**src/rtl/cdb_arbiter.sv**
```systemverilog
// Common-data-bus arbiter: round-robin grant among EU_N execution units, one registered broadcast per cycle.
// Define CDB_ARB_FIXED_PRIO_EN to replace round-robin with fixed lowest-index-wins priority.

package cdb_arbiter_pkg;
    typedef struct packed {
        logic [5:0]  rob_idx;
        logic [31:0] res_value;
        logic        except_raised;
        logic [4:0]  except_code;
    } cdb_data_t;
endpackage

module cdb_arbiter
    import cdb_arbiter_pkg::*;
#(
    parameter int EU_N = 4
) (
    input  logic                 clk_i,
    input  logic                 rst_n_i,
    input  logic                 flush_i,
    input  logic [EU_N-1:0]      eu_valid_i,
    output logic [EU_N-1:0]      eu_ready_o,
    input  cdb_data_t [EU_N-1:0] eu_data_i,
    input  logic                 rob_ready_i,
    output logic                 cdb_valid_o,
    output cdb_data_t            cdb_data_o
);
    localparam int PW = (EU_N > 1) ? $clog2(EU_N) : 1;

    logic          out_valid_q;
    logic          out_valid_d;
    cdb_data_t     out_data_q;
    cdb_data_t     out_data_d;
    logic [PW-1:0] prio;
    logic          can_load;
    logic          grant_valid;
    logic [PW-1:0] grant_idx;

`ifdef CDB_ARB_FIXED_PRIO_EN
    assign prio = '0;
`else
    logic [PW-1:0] prio_q;
    logic [PW-1:0] prio_d;
    assign prio = prio_q;
`endif

    // Holding reset low also suppresses grants, so no EU sees a handshake mid-reset.
    assign can_load = rst_n_i && !flush_i && (!out_valid_q || rob_ready_i);

    always_comb begin
        int idx;
        idx         = 0;
        grant_valid = 1'b0;
        grant_idx   = '0;
        for (int i = 0; i < EU_N; i++) begin
            idx = int'(prio) + i;
            if (idx >= EU_N) begin
                idx = idx - EU_N;
            end
            if (can_load && !grant_valid && eu_valid_i[PW'(idx)]) begin
                grant_valid = 1'b1;
                grant_idx   = PW'(idx);
            end
        end
    end

    for (genvar gi = 0; gi < EU_N; gi++) begin : g_ready
        assign eu_ready_o[gi] = grant_valid && (grant_idx == PW'(gi));
    end

    // A new grant overwrites a result being consumed in the same cycle, so there is no bubble.
    always_comb begin
        out_valid_d = out_valid_q;
        out_data_d  = out_data_q;
        if (flush_i) begin
            out_valid_d = 1'b0;
        end else if (grant_valid) begin
            out_valid_d = 1'b1;
            out_data_d  = eu_data_i[grant_idx];
        end else if (rob_ready_i) begin
            out_valid_d = 1'b0;
        end
    end

`ifndef CDB_ARB_FIXED_PRIO_EN
    always_comb begin
        prio_d = prio_q;
        if (grant_valid) begin
            prio_d = (grant_idx == PW'(EU_N - 1)) ? '0 : grant_idx + 1'b1;
        end
    end
`endif

    always_ff @(posedge clk_i) begin
        if (!rst_n_i) begin
            out_valid_q <= 1'b0;
            out_data_q  <= '0;
`ifndef CDB_ARB_FIXED_PRIO_EN
            prio_q      <= '0;
`endif
        end else begin
            out_valid_q <= out_valid_d;
            out_data_q  <= out_data_d;
`ifndef CDB_ARB_FIXED_PRIO_EN
            prio_q      <= prio_d;
`endif
        end
    end

    assign cdb_valid_o = out_valid_q;
    assign cdb_data_o  = out_data_q;

endmodule

```
**config.mk**
```make
export PLATFORM = ihp-sg13g2
export DESIGN_NAME = cdb_arbiter
export DESIGN_NICKNAME = d
export VERILOG_FILES = /design/src/rtl/cdb_arbiter.sv
export SDC_FILE = /design/constraint.sdc
export NUM_CORES = 1
export LEC_CHECK = 0
export CORE_ASPECT_RATIO = 1.4
export CORE_UTILIZATION = 37
export CTS_BUF_LIST = sg13g2_buf_4 sg13g2_buf_8 sg13g2_buf_16
export DETAILED_ROUTE_END_ITERATION = 7
export DONT_BUFFER_PORTS = 1
export PLACE_DENSITY = 0.49
export SYNTH_ARGS = -nofsm -noshare
export SYNTH_HDL_FRONTEND = slang
export SYNTH_SLANG_ARGS = --single-unit
```
**constraint.sdc**
```tcl
create_clock -name clk_i -period 3 [get_ports clk_i]
set_input_delay 0.15 -clock clk_i [delete_from_list [all_inputs] [get_ports clk_i]]
set_output_delay 0.15 -clock clk_i [all_outputs]
set_load 0.05 [all_outputs]
```
# After elaboration in Yosys (flattened, before gate mapping)
# Index checks and enable logic that the tools add are counted.
word_totals:
  regBits: 47
  input_bits: 184
  word_cells: 80
classes:
  add_sub_neg: 8
  order_cmp: 9
  n_eq_ne: 3
  mux: 29
  bitwise: 2
  reduce_logical: 23
ops:
  columns: ["cell", "count"]
  rows:
  - ["binary-select mux 44 bit (select 2 bit)", 1]
  - ["two-way mux 44 bit", 1]
  - ["two-way mux 2 bit", 9]
  - ["less-than comparator 2 x 4 -> 1 bit, second input constant", 4]
  - ["two-way mux 1 bit", 14]
  - ["logical AND 1 bit", 13]
  - [">= comparator 3 bit, second input constant", 3]
  - ["binary-select mux 1 bit (select 2 bit)", 4]
  - ["subtractor 2 x 1 -> 2 bit, second input constant", 4]
  - ["adder 2 x 2 -> 3 bit, second input constant", 2]
  - ["zero test 1 bit", 5]
  - ["equality test 2 bit, second input constant", 2]
  - ["adder 2 x 1 -> 3 bit, second input constant", 1]
  - [">= comparator 2 x 3 -> 1 bit, second input constant", 1]
  - ["less-than comparator 2 x 3 -> 1 bit, second input constant", 1]
  - ["adder 2 x 1 -> 2 bit, second input constant", 1]
  - ["equality test 2 x 1 -> 1 bit, second input constant", 1]
  - ["zero test 2 bit", 1]
  - ["NOT 1 bit", 2]
  - ["AND reduction 2 bit", 1]
  - ["nonzero test 2 bit", 1]
  - ["OR reduction 2 bit", 1]
  - ["logical OR 1 bit", 1]

# Depth between registers and ports, before layout
depth:
  depth_word: 21
  mapped_depth: 9

# Worst setup path before layout
# No wires, ideal clock.
synth_path:
  path_type: "reg-to-output"
  start: "register prio_q[1] (netlist: prio[1])"
  end: "output eu_ready_o[2]"
  arrival_ns: 1.332
  required_time_ns: 2.850
  setup_slack_ns: 1.518
  path_stages_with_launch: 8
  n_path_buf: 3
  cell_sequence: "dfrbpq_1 > buf_8 > inv_1 > a221oi_1 > nand4_1 > buf_2 > buf_2 > nor3_1"
synth_via:
  elab_chain_len: 21
  word_cells_on_any_way: 47
  cone_classes: "7 x add/sub; 4 x order compare; 1 x eq/ne; 24 x mux; 11 x reduce/logical"
synth_lines:
  columns: ["item", "line", "source"]
  rows:
  - ["from (decl)", "42", "logic [PW-1:0] prio_q;"]
  - ["from (signal assigned)", "105", "prio_q <= prio_d;"]
  - [">= comparator 2 x 3 -> 1 bit or subtractor 2 x 1 -> 2 bit (tied branches)", "57, 58", null]
  - ["two-way mux 2 bit", "57", "if (idx >= EU_N) begin"]
  - ["binary-select mux 1 bit (select 2 bit)", "60", "if (can_load && !grant_valid && eu_valid_i[PW'(idx)]) begin"]
  - ["two-way mux 1 bit (implied by the code) (2 in a row)", "60", null]
  - ["logical AND 1 bit", "60", null]
  - ["two-way mux 1 bit", "60", null]
  - ["zero test 1 bit", "60", null]
  - ["logical AND 1 bit (2 in a row)", "60", null]
  - ["two-way mux 1 bit", "60", null]
  - ["zero test 1 bit", "60", null]
  - ["logical AND 1 bit (2 in a row)", "60", null]
  - ["two-way mux 1 bit", "60", null]
  - ["zero test 1 bit", "60", null]
  - ["logical AND 1 bit (2 in a row)", "60", null]
  - ["two-way mux 2 bit", "60", null]
  - ["equality test 2 bit", "68", "assign eu_ready_o[gi] = grant_valid && (grant_idx == PW'(gi));"]
  - ["logical AND 1 bit (*)", "68", null]
  - ["to (decl)", "22", "output logic [EU_N-1:0] eu_ready_o,"]
# Every way passes the cells marked *; elsewhere a longest branch is shown, timed or not. The select of a mux whose other input is x is not followed.

# Worst setup path after layout
# Ends and elaborated chain as after synthesis.

==> flow_summary.toml <==
[logic_synthesis]
yosys_most_used_dff = "dfrbpq_1"
synth_area_um2 = 6715
synth_cell_types = 29
synth-seq-cells = 47
netlist_instances = 508
yosysSeqAreaShare = 0.3429
syn_area_per_cell_um2 = 13.22
yosys_warnings = 1

[cts]
cts_buffer_depth = 2
clock-sinks = 47
postCtsSetupRepairBufs = 0
htreeDepth = 3
post_cts_resize_count = 0
clockRootBuffer = "buf_8"
postCtsHoldBufs = 0
numCtsBuffers = 9
tritoncts = "done"
clkLatencyLatePin_ns = 0.18
clkTransAtPathRegs_ns = 0.03

[critical_path]
path_cells = "buf_1 -> nor4_1 -> buf_1 -> buf_1 -> buf_1 -> buf_1 -> nor3_1 -> buf_1"
path_buf_inv = 6
cp-startpoint = "prio[1]"
startpoint_type = "flip-flop"
critPathMaxFanout = 8
cp_common_cell = "buf_1"
crit_arrival_ns = 1.82
cpPeakStageDelay_ns = 0.24
path_class = "flip-flop to primary output"
path_delay_family = "buffers and inverters"
r2r_start = "prio[1]"
end_kind = "primary output"
crit_slowest_cell = "buf_1"
required_ns = 2.85

[hold_path]
min_path_type = "input pin to flip-flop"
hp-start = "rst_n_i"

[die]
fp.dieArea_um2 = 28940
ios = 233
die_y_um = 194.4
tap_cells = 0
die_w_um = 148.9
start_util = 0.3825
core_region_area_um2 = 17560
row_count = 41

[final_layout]
diodes = 0
most-common-layout-cells = "nand3_1 (88), o21ai_1 (66), buf_1 (64)"
drive_above_1_share = 0.02768
fillers = 1162
layoutNonFillerInstCount = 578
nets = 763
syn_to_final_growth_pct = 6.971
layout_commonest_cell = "nand3_1"

[grt]
grt_max_degree = 10
overflow = 0
grt_usage = 0.09260
grt_pass1_wl_um = 29020
grt_pass1_vias = 3746
antenna_found_initial = 0

[placement]
post-place-ws_ns = 1.105
numPortBuffers = 0
dpl.hpwl_um = 17470
gp_congestion = 0.6216
placedCellCount = 568

[power_and_ir_drop]
leakage_nw = 665.8
powerDensity_nw_per_um2 = 235.3
total_power_mw = 1.690
ir_drop_uv = 3273

[drt]
drtIter0Drc = 207
vias = 3776
drc_errors = 0
wl_per_cell_um = 35.10
drtPass1Iterations = 4
detail-route-antenna-nets = 0
vias_per_cell = 6.533
totalWireLength_um = 20290

[sta]
worst_pin_slew_ns = 0.5208
fin_crit_sh = 0.6570
setup_viol = 0
drv_fanout = 0
max_freq_mhz = 507.4
worst_slack_ns = 1.029
slew_viol_final = 0
timing.slew.headroom = 0.7923
setup_tns_ns = 0
rsz0062_at_grt = "false"
clock-skew-final_ns = 0.003285
min_period_ns = 1.971
holdWs_ns = 0.05857
finalHoldViolCount = 0

[run]
drv_cap = 0

[outcome]
outcome = "complete, no violations"
## flip-flops by register name, indices dropped and copies added, names as in the netlist
register	flops
cdb_data_o	44
prio	2
cdb_valid_o	1
## area by class of cell
cell class / count / area, um2 / area share
tie cells: 47 / 341.1 / 0.04749
multi-input cells: 347 / 3502 / 0.4875
clock inverters: 1 / 5.443 / 0.0007578
repair buffers: 67 / 491.7 / 0.06845
inverters: 60 / 328.4 / 0.04572
clock buffers: 9 / 212.3 / 0.02955
flip-flops and latches: 47 / 2302 / 0.3205
## per-layer routing
metal / GRT usage / vias up / routed length (um)
Metal1: - / 1916 / -
Metal2: 0.2312 / 1759 / 10290
Metal3: 0.1453 / 101 / 9260
Metal4: 0.001834 / 0 / 737
Metal5: 0 / - / 0
## through the flow
step           area [um2]    util
2_1_floorplan        7049       -
3_3_place_gp         6965  0.3968
3_5_place_dp         6965  0.3968
4_1_cts              7183  0.4092
5_1_grt              7183  0.4092
6_report             7183  0.4092
## worst paths after layout
path | end | slack (ns) | depth (start not counted)
setup reg to reg | cdb_data_o[17] | 1.12 | 8
hold reg to reg | prio[0] | 0.44 | 3
hold / removal | prio[0] | 0.06 | 1
setup / recovery | eu_ready_o[2] | 1.03 | 8
## cells by family (layout without fill, tap and decap cells)
family	Yosys count	in the layout	synth area share
buffers and inverters	113	137	0.1346
flip-flops	47	47	0.3429
AO/OA/AOI/OAI	161	161	0.2567
AND/OR/NAND/NOR	186	186	0.2648
other	1	47	0.001081
## power breakdown
group | internal, mW | total [mW] | switching [mW]
Sequential | 0.932 | 1.07 | 0.140
Clock | 0.221 | 0.386 | 0.164
Combinational | 0.0917 | 0.232 | 0.140
Total | 1.25 | 1.69 | 0.444
## synthesized netlist by cell type, types with 2 or more instances
library cell,number,share of area
a21o_1,27,0.051
a21oi_1,37,0.050
a221oi_1,30,0.065
and2_1,46,0.062
buf_1,29,0.031
buf_16,2,0.014
buf_2,15,0.020
buf_4,3,0.0065
buf_8,4,0.014
dfrbpq_1,47,0.34
inv_1,59,0.048
nand2_1,5,0.0054
nand2b_1,3,0.0041
nand3_1,88,0.12
nor2_1,3,0.0032
nor2b_1,7,0.0095
nor2b_2,2,0.0038
nor3_1,6,0.0081
o21ai_1,66,0.089
or3_1,20,0.038
No activity file was read; power rests on OpenSTA's default activity.
